## config.mk

```make
export PLATFORM = ihp-sg13g2
export DESIGN_NAME = cache_fill_fsm
export DESIGN_NICKNAME = d
export VERILOG_FILES = /design/src/rtl/cache_pkg.sv /design/src/rtl/fill_counter.sv /design/src/rtl/cache_fill_fsm.sv
export SDC_FILE = /design/constraint.sdc
export NUM_CORES = 1
export LEC_CHECK = 0
export ABC_CLOCK_PERIOD_IN_PS = 1100
export BUFFER_PORTS_ARGS = -buffer_cell sg13g2_buf_2
export CAP_MARGIN = 5
export CORE_ASPECT_RATIO = 1.1
export CORE_MARGIN = 25
export CORE_UTILIZATION = 49
export CTS_CLUSTER_SIZE = 6
export DETAILED_ROUTE_END_ITERATION = 12
export PLACE_DENSITY = 0.87
export SYNTH_ARGS = -nofsm -noshare
export SYNTH_HDL_FRONTEND = slang
export SYNTH_SLANG_ARGS = --single-unit
```

## constraint.sdc

```tcl
create_clock -name clk -period 1.1 [get_ports clk]
set_input_delay 0.165 -clock clk [delete_from_list [all_inputs] [get_ports clk]]
set_output_delay 0.165 -clock clk [all_outputs]
set_load 0.03 [all_outputs]
```

## src/rtl/cache_pkg.sv

```systemverilog
`default_nettype none
// ============================================================================
// Module      : cache_pkg
// Description : Shared constants and types for the cache miss-fill logic.
//               Holds the block geometry and the fill controller state type.
// Revision    : 1.0 - initial release
// ============================================================================
package cache_pkg;

    // Block geometry: one block is BLOCK_BYTES bytes made of WORDS 16-bit words.
    localparam int BLOCK_BYTES = 16;
    localparam int WORDS       = 8;
    localparam int OFFSET_BITS = 4;

    // Fill controller states: waiting for a miss, or streaming a block in.
    typedef enum logic [0:0] {
        IDLE = 1'b0,
        FILL = 1'b1
    } fill_state_t;

endpackage
`default_nettype wire

```

## src/rtl/fill_counter.sv

```systemverilog
`default_nettype none
// ============================================================================
// Module      : fill_counter
// Description : Word counter for one side (issue or receive) of a block fill.
//               Synchronous clear, increments on request, saturates at LIMIT
//               and flags when LIMIT has been reached. The counter is one bit
//               wider than the word index so that "all words done" is distinct
//               from "last word in flight".
// Revision    : 1.0 - initial release
// ============================================================================
module fill_counter
    import cache_pkg::*;
#(
    parameter int LIMIT = WORDS,
    parameter int IDX_W = $clog2(LIMIT)
) (
    input  logic             clk,
    input  logic             rst_n,
    input  logic             clr,
    input  logic             inc,
    output logic [IDX_W-1:0] count,
    output logic             done
);

    localparam logic [IDX_W:0] c_limit = LIMIT[IDX_W:0];

    logic [IDX_W:0] r_cnt;

    // Count state: clear wins over increment; increments stop at the limit.
    always_ff @(posedge clk or negedge rst_n) begin
        if (!rst_n) begin
            r_cnt <= '0;
        end else if (clr) begin
            r_cnt <= '0;
        end else if (inc && (r_cnt != c_limit)) begin
            r_cnt <= r_cnt + 1'b1;
        end
    end

    assign count = r_cnt[IDX_W-1:0];
    assign done  = (r_cnt == c_limit);

endmodule
`default_nettype wire

```

## src/rtl/cache_fill_fsm.sv

```systemverilog
`default_nettype none
// ============================================================================
// Module      : cache_fill_fsm
// Description : Cache miss-fill controller. On a miss it stalls the pipeline,
//               issues WORDS back-to-back word reads to main memory, writes
//               each returned word into the cache data array and commits the
//               tag together with the final word. Responses are counted, not
//               timed, so any memory latency and gaps in the valid stream are
//               tolerated.
// Revision    : 1.0 - initial release
// ============================================================================
module cache_fill_fsm
    import cache_pkg::*;
#(
    parameter int ADDR_W = 16,
    parameter int DATA_W = 16,
    parameter int WORDS  = cache_pkg::WORDS
) (
    input  logic              clk,
    input  logic              rst_n,
    input  logic              miss_detected,
    input  logic [ADDR_W-1:0] miss_address,
    input  logic [DATA_W-1:0] memory_data,
    input  logic              memory_data_valid,
    output logic              fsm_busy,
    output logic              mem_enable,
    output logic [ADDR_W-1:0] memory_address,
    output logic              write_data_array,
    output logic [ADDR_W-1:0] fill_address,
    output logic [DATA_W-1:0] fill_data,
    output logic              write_tag_array
);

    // Word index width and byte-offset width within one block (2 bytes/word).
    localparam int                 c_idx_w    = $clog2(WORDS);
    localparam int                 c_off_w    = c_idx_w + 1;
    localparam logic [c_idx_w-1:0] c_last_idx = c_idx_w'(WORDS - 1);

    fill_state_t       r_state;
    fill_state_t       w_state_nxt;
    logic [ADDR_W-1:0] r_base;

    logic              w_clr;
    logic              w_issue_inc;
    logic [c_idx_w-1:0] w_issue_idx;
    logic              w_issue_done;
    logic [c_idx_w-1:0] w_recv_idx;
    logic              w_recv_done;

    logic              w_busy;
    logic              w_mem_en;
    logic              w_wr;
    logic              w_tag;
    logic [ADDR_W-1:0] w_issue_addr;
    logic [ADDR_W-1:0] w_recv_addr;

    // State register: reset forces IDLE so any in-flight fill is abandoned.
    always_ff @(posedge clk or negedge rst_n) begin
        if (!rst_n) begin
            r_state <= IDLE;
        end else begin
            r_state <= w_state_nxt;
        end
    end

    // Block base: the miss address with the in-block byte offset cleared,
    // captured only when a miss is accepted so later address changes are ignored.
    always_ff @(posedge clk or negedge rst_n) begin
        if (!rst_n) begin
            r_base <= '0;
        end else if ((r_state == IDLE) && miss_detected) begin
            r_base <= {miss_address[ADDR_W-1:c_off_w], {c_off_w{1'b0}}};
        end
    end

    // Next-state and raw control outputs; the tag commit rides on the last word.
    always_comb begin
        w_state_nxt = r_state;
        w_busy      = 1'b0;
        w_mem_en    = 1'b0;
        w_wr        = 1'b0;
        w_tag       = 1'b0;
        w_clr       = 1'b0;
        case (r_state)
            IDLE: begin
                // Stall in the miss cycle itself; stray memory valids are ignored.
                w_busy = miss_detected;
                if (miss_detected) begin
                    w_clr       = 1'b1;
                    w_state_nxt = FILL;
                end
            end
            FILL: begin
                w_busy   = 1'b1;
                w_mem_en = !w_issue_done;
                if (memory_data_valid && !w_recv_done) begin
                    w_wr = 1'b1;
                    if (w_recv_idx == c_last_idx) begin
                        w_tag       = 1'b1;
                        w_state_nxt = IDLE;
                    end
                end
            end
            default: begin
                w_state_nxt = IDLE;
            end
        endcase
    end

    assign w_issue_inc = (r_state == FILL);

    // Request side: steps once per FILL cycle until every word has been asked for.
    fill_counter #(
        .LIMIT (WORDS),
        .IDX_W (c_idx_w)
    ) u_issue_cnt (
        .clk   (clk),
        .rst_n (rst_n),
        .clr   (w_clr),
        .inc   (w_issue_inc),
        .count (w_issue_idx),
        .done  (w_issue_done)
    );

    // Response side: steps once per accepted memory word, regardless of timing.
    fill_counter #(
        .LIMIT (WORDS),
        .IDX_W (c_idx_w)
    ) u_recv_cnt (
        .clk   (clk),
        .rst_n (rst_n),
        .clr   (w_clr),
        .inc   (w_wr),
        .count (w_recv_idx),
        .done  (w_recv_done)
    );

    // Word offsets are OR'd into the aligned base so they can never carry
    // into the tag bits; a block at the top of memory therefore cannot wrap.
    assign w_issue_addr = r_base | {{(ADDR_W - c_off_w){1'b0}}, w_issue_idx, 1'b0};
    assign w_recv_addr  = r_base | {{(ADDR_W - c_off_w){1'b0}}, w_recv_idx, 1'b0};

    // Outputs are additionally gated by rst_n so they drop to zero the moment
    // reset asserts, even while miss_detected or memory_data toggle.
    assign fsm_busy         = rst_n & w_busy;
    assign mem_enable       = rst_n & w_mem_en;
    assign write_data_array = rst_n & w_wr;
    assign write_tag_array  = rst_n & w_tag;
    assign memory_address   = mem_enable       ? w_issue_addr : '0;
    assign fill_address     = write_data_array ? w_recv_addr  : '0;
    assign fill_data        = write_data_array ? memory_data  : '0;

endmodule
`default_nettype wire

```

==> results of run 1 <==
final timing paths:
check / endpoint / slack (ns) / cells after the start
hold reg to reg: r_base[5]$_DFFE_PN0P_ / 0.38 / 2
hold / removal: r_base[5]$_DFFE_PN0P_ / 0.14 / 3
setup / recovery: fill_data[8] / -0.09 / 5
min in group asynchronous: r_base[15]$_DFFE_PN0P_ / 0.34 / 2
setup reg to reg: r_base[12]$_DFFE_PN0P_ / 0 / 5
max in group asynchronous: r_base[7]$_DFFE_PN0P_ / 0.38 / 3
through the flow:
stage | setup TNS (ns) | utilization (%) | instances
global route | -4.67 | 96.4 | 303
CTS | -0.681 | 88.7 | 297
detailed placement | -0.00961 | 68.2 | 280
global placement | 0 | 68.2 | 280
floorplan | 0 | - | 187
finish | -2.49 | 96.4 | 303
synth_stat cells (3+ instances only):
master     n  share of area (%)
a21oi_1    4                1.5
and3_1     3                1.6
o21ai_1   20                7.4
nand2_1   18                5.4
nor3_1    42                 16
buf_1      4                1.2
nor2_1     7                2.1
buf_2      9                3.4
inv_1     34                7.6
nand3_1    3                1.1
dfrbpq_1  21                 42
worst max-delay path, delay by kind of cell, from the launching register on:
family                 cells  cell delay (ns)
buffers and inverters      3             0.38
AND/OR/NAND/NOR            2             0.24
flip-flops                 1             0.21
routing by layer:
layer,vias to the layer above,routed length [um],track usage (%),share of wire (%)
Metal5,-,17,0,0.13
Metal4,4,2090,0.318,16
Metal3,270,4790,11.8,37
Metal2,1063,6100,27.9,47
Metal1,857,-,-,-
what timing repair did:
action,in CTS,in global routing
resized for setup,104,38
pin swaps,26,10
endpoints found under the setup margin,44,49
setup buffers,9,6
logic make-up (layout without fill, tap and decap cells):
family / Yosys count / in the layout
compound gates: 26 / 26
xor+xnor: 2 / 2
buf+inv: 49 / 165
flops: 21 / 21
other cells: 1 / 2
simple gates: 87 / 87
registers in the layout, indices dropped and copies added (netlist names):
name / flops
r_base: 12
u_issue_cnt.r_cnt: 4
r_state: 1
u_recv_cnt.r_cnt: 4
layout make-up:
type,count,area (sq um)
Timing Repair Buffer,123,1930
Multi-Input combinational cell,115,1370
Sequential cell,21,1030
Inverter,34,189
Fill cell,70,171
Clock buffer,5,72.6
Clock inverter,3,16.3
Tie cell,2,14.5
report_power, final:
group | switching, uW | internal (uW) | total [uW]
Combinational | 1560 | 1220 | 2780
Clock | 231 | 177 | 408
Sequential | 144 | 1540 | 1680
==> metrics.txt, run 1 <==
WHS=between 0.1 and 0.15 ns; Rel. slew slack=87.7%; Cell Area, Synth=approximately 2400 sq um; Critical Path Start=r_state$_DFF_PN0_; vias in the first global route=1798; Post-Layout Inst Area=between 4000 and 5000 sq um; drt wl/cell=about 43 um; gpl congestion=0.553; Die X=117 um; CTS Hold Bufs=0; slowest CP cell=dfrbpq_2; Root Driver=buf_4; CTS tree=done; worst setup margin=-0.0879 ns; number of routed nets with antenna violations=0; share of cells above drive strength 1=between 50% and 60%; critical-path maximum fanout=5; P&R area growth vs syn=89.7%; total global-route track usage=under 10%; critical path, cell by cell=nand3_1, buf_4, buf_8, nor3_2, buf_2; PortBufs=just over 80; Final Cycle Share=108%; Vias=approximately 2200; most frequent cells in the layout=buf_8, buf_2, nor3_2; grt total ovfl=0; synth warn=1; RSZ-0062 raised after global routing=yes; DR vias/cell=between 7 and 8; CP Class=reg -> out; Pre-antenna DRT Iters=5; number of antenna violations at the first check in global routing=0; clk slew on worst S/H paths=around 0.050 ns; Core Rows=19; post-synthesis mux area share=0%; Initial DRC Count=315; Final Slew Violations=0; Clock Skew=0.00742 ns; Worst Min Path Start=miss_address[5]; main combinational cell family by area after synthesis=simple AND/OR/NAND/NOR gates; Final Hold Vio Count=0; leading cell type in the layout, fill and taps excluded=buf_8; core area=4790 sq um; max-cap violations=0; DP Worst Slack=-0.00961 ns; Startpoint Class=flop; fin crit period=~1.2 ns; Synth Instances=186; Critical Path RT=approximately 0.94 ns; Total Nets Final=about 340; IO Pins=88; worst skew pair latency=0.20 ns; CTS sink count=21; Compound-Gate Fraction of Synth Area=roughly 10%; worst hold path class=in -> reg; TritonCTS Buffers=5; main flop type after synthesis=dfrbpq_1; final setup vio count=45; pwr/cell area=approximately 1100 nW/um^2; WL final=about 13 mm; P_leak=between 0.08 and 0.09 uW; Critical Path AT=around 1.0 ns; violated checks=setup timing; sequential share of the synthesized area=a little over two fifths; H-Tree Depth=2; status=finished, violations left; Reg2Reg Launch Point=r_state$_DFF_PN0_; post-synthesis share of cell area spent on xor and xnor gates=under 10%; largest net degree at the start of global routing=9; Clock Tree Buf Depth=2; simple-gate portion of the synthesized area=between 30% and 40%; CP Capture Type=primary output; Fmax achieved=0.842 GHz; PnR Total Power=between 4000 and 5000 uW; tap cell count=0; # diodes=0; #FFs+latches synth=21; Peak VDD IR=approximately 0.007 V; Avg Cell Area, Syn=13.1 sq um; Starting Density=about 51%; placed instance area=about 3300 sq um; Tightest Pin Transition=approximately 0.31 ns; Remaining DRCs=0; Final HPWL DP=5.85 mm; slowest stage delay, CP=between 0.2 and 0.25 ns; first-pass GRT wire length=roughly 15 mm; die area=between 10000 and 15000 sq um; Unique masters post-synth=28; chip height=between 100 and 150 um; max-fanout violation count=0
Note: power is estimated with default switching activity, not from simulation.
==> run 2: changes to the inputs <==
--- a/config.mk
+++ b/config.mk
@@ -5,6 +5,7 @@
 export SDC_FILE = /design/constraint.sdc
 export NUM_CORES = 1
 export LEC_CHECK = 0
+export ABC_AREA = 1
 export ABC_CLOCK_PERIOD_IN_PS = 1100
 export BUFFER_PORTS_ARGS = -buffer_cell sg13g2_buf_2
 export CAP_MARGIN = 5
==> metrics.txt, run 2 <==
status=finished, violations left; violated checks=setup timing; TritonCTS Buffers=5 (unchanged); capturing point of the worst reg2reg path=r_base[5]$_DFFE_PN0P_; DP Worst Slack=0.0343 ns (+0.0439 ns); worst skew pair latency=0.20 ns (about the same); Core Rows=18 (-1); tap cell count=0 (unchanged); P_leak=0.0820 uW (-3.6%); Critical Path RT=0.94 ns (about the same); Comb pwr share=57.3% (+0.2 points); CP Class=reg -> out; Critical Path AT=1.05 ns (+0.03 ns); Fmax achieved=0.821 GHz (-2.4%); CTS sink count=21 (unchanged); max-cap violations=0 (unchanged); Switching Share=36.3% (-3.4 points); Die X=116 um (-0.75%); Root Driver=buf_2; Critical Path Start=u_recv_cnt.r_cnt[3]$_DFFE_PN0P_; P&R area growth vs syn=67.8%; Post-Layout Inst Area=3980 sq um (-14%); main flop type after synthesis=dfrbpq_1; WL final=7.70 mm (-41%); R2R depth=7 (+2); largest registers=r_base: 12 flops, u_issue_cnt.r_cnt: 4 flops, u_recv_cnt.r_cnt: 4 flops; Clock Tree Buf Depth=2 (unchanged); Unique masters post-synth=21 (-25%); Reg2Reg Launch Point=r_state$_DFF_PN0_; max reg flops=12 (unchanged); area share of the largest cell type after synthesis=43.3% (+1.1 points); most frequent cells in the layout=buf_2, buf_8, nor2_2; CTS Hold Bufs=0 (unchanged); RSZ-0062 raised after global routing=yes; sequential share of the synthesized area=43.3% (+1.1 points); P_int=2810 uW (-4.3%); IO Pins=88 (unchanged); Switch Pwr=1600 uW (-17%); flop2flop setup slack=0.15 ns (+0.15 ns); most flop-heavy register=r_base; fin crit period=1.22 ns (+0.0296 ns); Rel. slew slack=91.4% (+3.7 points); top cell type by total area after synthesis=dfrbpq_1; Starting Density=53.0% (+2.2 points); drt wl/cell=26.5 um (-38%); clock group share of total power=6.1% (-2.3 points); # diodes=0 (unchanged); largest net degree at the start of global routing=9 (unchanged); first-pass GRT wire length=10.2 mm (-32%); Filler Cell Count=145 (+110%); final setup vio count=46 (+2.2%); Final Hold Vio Count=0 (unchanged); DR vias/cell=5.07 (-30%); Post-synth top cells=nor2_1, inv_1, nand2_1, dfrbpq_1, nor2b_1; chip height=123 um (-0.78%); count leader, synth=nor2_1; H-Tree Depth=2 (unchanged); Synth Instances=177 (-4.8%); pwr/cell area=1110 nW/um^2 (+5.1%); Final HPWL DP=5.43 mm (-7.2%); leading cell type in the layout, fill and taps excluded=buf_2; number of antenna violations at the first check in global routing=0 (unchanged); ranking of synthesized cells by area=dfrbpq_1, nor2_1, nand2_1; total global-route track usage=6.51% (-3.0 points); Final Slew Violations=0 (unchanged); Total Nets Final=326 (-3.6%); Avg Cell Area, Syn=13.4 sq um (+2.3%); #FFs+latches synth=21 (unchanged); Final Cycle Share=111% (+2.7 points); clk slew on worst S/H paths=0.07 ns (+0.02 ns); Setup crit end=fill_data[7]; max-fanout violation count=0 (unchanged); CTS tree=done; synth warn=1 (unchanged); die area=14300 sq um (-1.5%); core area=4470 sq um (-6.6%); worst setup margin=-0.117 ns (-0.0296 ns); critical-path maximum fanout=8 (+3); Clock Skew=0.00611 ns (-0.00131 ns); Peak VDD IR=0.0121 V (+74%); placed instance area=3090 sq um (-5.3%); PortBufs=81 (unchanged); sequential share of power=36.6% (+2.1 points); Tightest Pin Transition=0.216 ns (-0.0925 ns); Startpoint Class=flop; Cell Area, Synth=2370 sq um (-2.6%); CP Capture Type=primary output; worst hold path class=in -> reg; number of routed nets with antenna violations=0 (unchanged); Pre-antenna DRT Iters=4 (-1); Remaining DRCs=0 (unchanged); grt total ovfl=0 (unchanged); Vias=1476 (-33%); gpl congestion=0.613 (+11%); Initial DRC Count=92 (-71%); vias in the first global route=1418 (-21%); share of cells above drive strength 1=52.6% (-0.23 points)
run 2: changes by cell type in the layout (fill, tap and decap cells not counted), moves of 8 or more:
cell	previous run	this run
buf_2	46	55
a21oi_1	4	16
nor3_2	41	0
nor2_1	5	21
inv_1	35	23
o21ai_1	20	0
buf_8	49	36
nor2b_1	2	10
nor2_2	3	28
run 2: what timing repair did:
action,4_1_cts,5_1_grt
resized for setup,61,54
endpoints found under the setup margin,48,49
endpoints found under the hold margin,0,0
pin swaps,1,4
setup buffers,11,6
cloned,0,0
run 2: worst min-delay path by stage:
stage | depth (start not counted) | startpoint | end
2_1_floorplan | 0 | rst_n | r_base[10]$_DFFE_PN0P_
3_3_place_gp | 2 | r_base[15]$_DFFE_PN0P_ | r_base[15]$_DFFE_PN0P_
3_5_place_dp | 2 | r_base[15]$_DFFE_PN0P_ | r_base[15]$_DFFE_PN0P_
4_1_cts | 3 | miss_address[13] | r_base[13]$_DFFE_PN0P_
5_1_grt | 3 | miss_address[15] | r_base[15]$_DFFE_PN0P_
6_report | 3 | miss_address[13] | r_base[13]$_DFFE_PN0P_
run 2: cells by family (layout without fill, tap and decap cells):
family | Yosys count | in the layout | synth area share [%]
AND/OR/NAND/NOR | 101 | 101 | 35.4
buffers and inverters | 36 | 149 | 13.8
flip-flops | 21 | 21 | 43.3
AO/OA/AOI/OAI | 17 | 17 | 6.57
other | 1 | 2 | 0.306
XOR/XNOR | 1 | 1 | 0.612
run 2: area by class of cell:
type | count | area, sq um | area share (%)
Timing Repair Buffer | 115 | 1590 | 40.0
Multi-Input combinational cell | 119 | 1110 | 27.9
Sequential cell | 21 | 1040 | 26.1
Inverter | 26 | 160 | 4.01
Clock buffer | 5 | 45.4 | 1.14
Clock inverter | 3 | 16.3 | 0.410
Tie cell | 2 | 14.5 | 0.364
run 2: metrics by stage:
| stage | cells | power (uW) | setup TNS, ns | hold slack [ns] | util [%] |
|---|---|---|---|---|---|
| finish | 291 | 4410 | -2.71 | 0.137 | 89.0 |
| global route | 291 | 4660 | -7.76 | 0.116 | 89.0 |
| CTS | 285 | 4050 | -1.15 | 0.132 | 80.4 |
| detailed placement | 266 | 3300 | 0 | 0.312 | 69.1 |
| global placement | 266 | 3240 | 0 | 0.299 | 69.1 |
| floorplan | 178 | 2780 | 0 | 0.262 | - |
run 2: critical path, cell delays in order (launching register included):
cell and delay, ns:
dfrbpq_1 0.20, inv_2 0.04, nor2_2 0.04, nand2_2 0.03, nand3_1 0.11, buf_4 0.13, buf_8 0.09, nor2b_1 0.07
buf_2 0.14
run 2: per-layer routing:
layer	wire length, um	GRT usage [%]	share of wire, %	vias up
Metal1	-	-	-	773
Metal2	4290	16.2	56	675
Metal3	3190	10.2	41	28
Metal4	220	0.253	2.9	0
Metal5	0	0	0	-
run 2: power by group through the flow:
stage                     registers, uW  clock network [uW]  logic [uW]
after floorplan                    1600                   0        1180
after global placement             1600                   0        1640
after detailed placement           1610                   0        1680
after CTS                          1600                 268        2190
after global routing               1640                 308        2710
final                              1620                 268        2530
==> run 3: changes to the inputs <==
--- a/config.mk
+++ b/config.mk
@@ -5,15 +5,15 @@
 export SDC_FILE = /design/constraint.sdc
 export NUM_CORES = 1
 export LEC_CHECK = 0
-export ABC_AREA = 1
 export ABC_CLOCK_PERIOD_IN_PS = 1100
 export BUFFER_PORTS_ARGS = -buffer_cell sg13g2_buf_2
 export CAP_MARGIN = 5
 export CORE_ASPECT_RATIO = 1.1
-export CORE_MARGIN = 25
+export CORE_MARGIN = 20
 export CORE_UTILIZATION = 49
 export CTS_CLUSTER_SIZE = 6
 export DETAILED_ROUTE_END_ITERATION = 12
+export GPL_ROUTABILITY_DRIVEN = 0
 export PLACE_DENSITY = 0.87
 export SYNTH_ARGS = -nofsm -noshare
 export SYNTH_HDL_FRONTEND = slang
==> metrics.txt, run 3 <==
chip height=114 um (-7.3%); CTS sink count=21 (unchanged); TritonCTS Buffers=5 (unchanged); Avg Cell Area, Syn=13.1 sq um (-2.3%); #FFs+latches synth=21 (unchanged); IO Pins=88 (unchanged); Starting Density=53.7% (+0.64 points); Die X=107 um (-7.8%); Root Driver=buf_2; placed instance area=3270 sq um (+5.9%); main flop type after synthesis=dfrbpq_1; Core Rows=18 (unchanged); Final HPWL DP=5.43 mm (about the same); Cell Area, Synth=2440 sq um (+2.7%); status=aborted with a tool error; GR repair worst EP=fill_data[6]; PortBufs=81 (unchanged); top cell type by total area after synthesis=dfrbpq_1; Err=[ERROR DPL-0038] Utilization greater than 100%, impossible to legalize; last stage reached=global routing (5_1_grt); sequential share of the synthesized area=42.2% (-1.1 points); H-Tree Depth=2 (unchanged); area share of the largest cell type after synthesis=42.2% (-1.1 points); Synth Instances=186 (+5.1%); count leader, synth=nor3_1; Post-synth top cells=nor3_1, inv_1, dfrbpq_1, o21ai_1, nand2_1; synth warn=1 (unchanged); Unique masters post-synth=28 (+33%); Clock Tree Buf Depth=2 (unchanged); largest net degree at the start of global routing=9; ranking of synthesized cells by area=dfrbpq_1, nor3_1, inv_1; Worst End Pin Type=output port
[run 3: changes by cell type after synthesis, moves of 12 or more]
cell     change
a21oi_1     -12
nor2_1      -29
nor2_2      -12
nor2b_1     -16
nor3_1      +42
o21ai_1     +20
[run 3: per-stage QoR]
step	setup TNS [ns]	instances	hold slack (ns)	setup slack, ns	utilization [%]
floorplan	0	187	0.246	0.0736	-
global placement	0	283	0.307	0.106	72.1
detailed placement	0	283	0.308	0.0777	72.1
CTS	-0.466	298	0.119	-0.0267	92.6
[run 3: what timing repair did]
action,in CTS
setup buffers,7
resized for setup,104
endpoints found under the setup margin,44
pin swaps,9
hold buffers,0
[run 3: cells by family after synthesis]
family | count (synthesis) | share of synthesized area (%)
AO/OA/AOI/OAI | 26 | 9.90
AND/OR/NAND/NOR | 87 | 32.7
other | 1 | 0.298
buffers and inverters | 49 | 13.7
flip-flops | 21 | 42.2
XOR/XNOR | 2 | 1.19
==> run 4: changes to the inputs <==
--- a/config.mk
+++ b/config.mk
@@ -8,13 +8,11 @@
 export ABC_CLOCK_PERIOD_IN_PS = 1100
 export BUFFER_PORTS_ARGS = -buffer_cell sg13g2_buf_2
 export CAP_MARGIN = 5
-export CORE_ASPECT_RATIO = 1.1
-export CORE_MARGIN = 20
-export CORE_UTILIZATION = 49
-export CTS_CLUSTER_SIZE = 6
+export CORE_AREA = 20 20 111 114
 export DETAILED_ROUTE_END_ITERATION = 12
+export DIE_AREA = 0 0 131 134
 export GPL_ROUTABILITY_DRIVEN = 0
-export PLACE_DENSITY = 0.87
+export PLACE_DENSITY_LB_ADDON = 0.15
 export SYNTH_ARGS = -nofsm -noshare
 export SYNTH_HDL_FRONTEND = slang
 export SYNTH_SLANG_ARGS = --single-unit
==> metrics.txt, run 4 (same netlist as run 1, synthesis figures left out) <==
Critical Path AT=about 0.98 ns; PnR Total Power=4240 uW; crit-path most repeated cell=buf_8; critical path, cell by cell=nand3_1, buf_4, buf_8, buf_8, nor3_2, buf_8; Clock Tree Buf Depth=2 (unchanged); Buf/Inv on CP=4; placed instance area=3330 sq um (+1.7%); drt wl/cell=about 24 um; Comb pwr share=53.5%; PortBufs=81 (unchanged); # diodes=0; leading cell type in the layout, fill and taps excluded=buf_2; Tightest Pin Transition=between 0.2 and 0.25 ns; WL final=between 7 and 8 mm; number of antenna violations at the first check in global routing=0; largest registers=r_base: 12 flops, u_issue_cnt.r_cnt: 4 flops, u_recv_cnt.r_cnt: 4 flops; final setup vio count=33; clock group share of total power=8.1%; DR vias/cell=a little over 5; pwr/cell area=953 nW/um^2; Startpoint Class=flop; worst skew pair latency=0.19 ns; RSZ-0062 raised after global routing=yes; status=finished, violations left; Post-Layout Inst Area=roughly 4500 sq um; Initial DRC Count=64; first-pass GRT wire length=around 11 mm; Peak VDD IR=~0.0098 V; Rel. slew slack=around 91%; CP Capture Type=primary output; Fmax achieved=a little under 0.9 GHz; Total Nets Final=roughly 350; setup TNS=-0.638 ns; tap cell count=0; total global-route track usage=~5.6%; IO Pins=88 (unchanged); max-fanout violation count=0; Root Driver=buf_4; Vias=~1600; Final Slew Violations=0; Remaining DRCs=0; die area=17600 sq um; Clock Skew=~0.0016 ns; Pre-antenna DRT Iters=4; sequential share of power=between 30% and 40%; chip height=134 um (+18%); Starting Density=29.6% (-24 points); Filler Cell Count=487; largest net degree at the start of global routing=9; Core Rows=24 (+6); P_leak=0.274 uW; core area=8230 sq um; max-cap violations=0; P&R area growth vs syn=82.7%; CP Class=reg -> out; CTS Hold Bufs=0 (unchanged); family with the most delay on the worst path=buffers and inverters; Final Hold Vio Count=0; fin crit period=1.14 ns; share of cells above drive strength 1=about half; WHS=between 0.1 and 0.15 ns; CTS tree=done; worst hold path class=in -> reg; Die X=131 um (+22%); slowest stage delay, CP=0.20 ns; slowest CP cell=dfrbpq_2; Final HPWL DP=5.51 mm (+1.5%); most frequent cells in the layout=buf_2, nor3_2, buf_8; P_int=~2800 uW; H-Tree Depth=2 (unchanged); most flop-heavy register=r_base; Switching Share=between 30% and 40%; max reg flops=12; number of routed nets with antenna violations=0; CTS sink count=21 (unchanged); Cell Count, Final, Fillers Out=around 310; Final Cycle Share=104%; worst setup margin=-0.0416 ns; critical-path maximum fanout=8; violated checks=setup timing; grt total ovfl=0; placed cells=285 (+0.71%); clk slew on worst S/H paths=approximately 0.040 ns; Switch Pwr=between 1000 and 1500 uW; vias in the first global route=between 1500 and 2000; Critical Path RT=about 0.94 ns; TritonCTS Buffers=5 (unchanged)
## run 4: repair_timing
action,CTS,global route
setup endpoints to repair,42,46
pin swaps,5,15
setup buffers,18,5
resized for setup,91,22
## run 4: layout make-up
cell class / instances / area [sq um] / share of cell area (%)
Multi-Input combinational cell: 115 / 1370 / 30.7
Inverter: 34 / 187 / 4.20
Tie cell: 2 / 14.5 / 0.326
Clock inverter: 3 / 16.3 / 0.367
Sequential cell: 21 / 1040 / 23.3
Timing Repair Buffer: 133 / 1750 / 39.4
Clock buffer: 5 / 72.6 / 1.63
## run 4: path summary, 6_finish.rpt
check / endpoint / slack, ns / start / cells past startpoint
setup / recovery: fill_data[4] / -0.04 / r_state$_DFF_PN0_ / 6
hold / removal: r_base[14]$_DFFE_PN0P_ / 0.13 / miss_address[14] / 3
setup reg to reg: u_recv_cnt.r_cnt[3]$_DFFE_PN0P_ / 0.12 / u_recv_cnt.r_cnt[3]$_DFFE_PN0P_ / 11
hold reg to reg: r_base[14]$_DFFE_PN0P_ / 0.34 / r_base[14]$_DFFE_PN0P_ / 2
max in group asynchronous: r_base[10]$_DFFE_PN0P_ / 0.44 / rst_n / 3
min in group asynchronous: u_recv_cnt.r_cnt[2]$_DFFE_PN0P_ / 0.26 / rst_n / 2
## run 4: power groups by stage
stage	sequential, uW	clock, uW	combinational, uW
global route	1640	383	2430
detailed placement	1630	0	1610
floorplan	1660	0	1020
global placement	1620	0	1600
finish	1630	344	2270
CTS	1620	358	2150
## run 4: stage by stage
| stage | worst slack, ns | utilization (%) |
|---|---|---|
| 2_1_floorplan | 0.0736 | - |
| 3_3_place_gp | -0.00137 | 40.5 |
| 3_5_place_dp | -0.00576 | 40.5 |
| 4_1_cts | -0.0516 | 52.1 |
| 5_1_grt | -0.0987 | 54.1 |
| 6_report | -0.0416 | 54.1 |
## run 4: tightest hold or removal path, cell delays in order
cell     delay (ns)
buf_2          0.06
nand2_1        0.03
o21ai_1        0.03
## run 4: layer usage
metal / vias up / track usage, % / part of all wire (%) / wire length, um
Metal5: - / 0 / 0 / 0
Metal4: 0 / 0.0824 / 1.6 / 120
Metal3: 17 / 7.79 / 38 / 2770
Metal2: 689 / 15.7 / 61 / 4500
Metal1: 871 / - / - / -
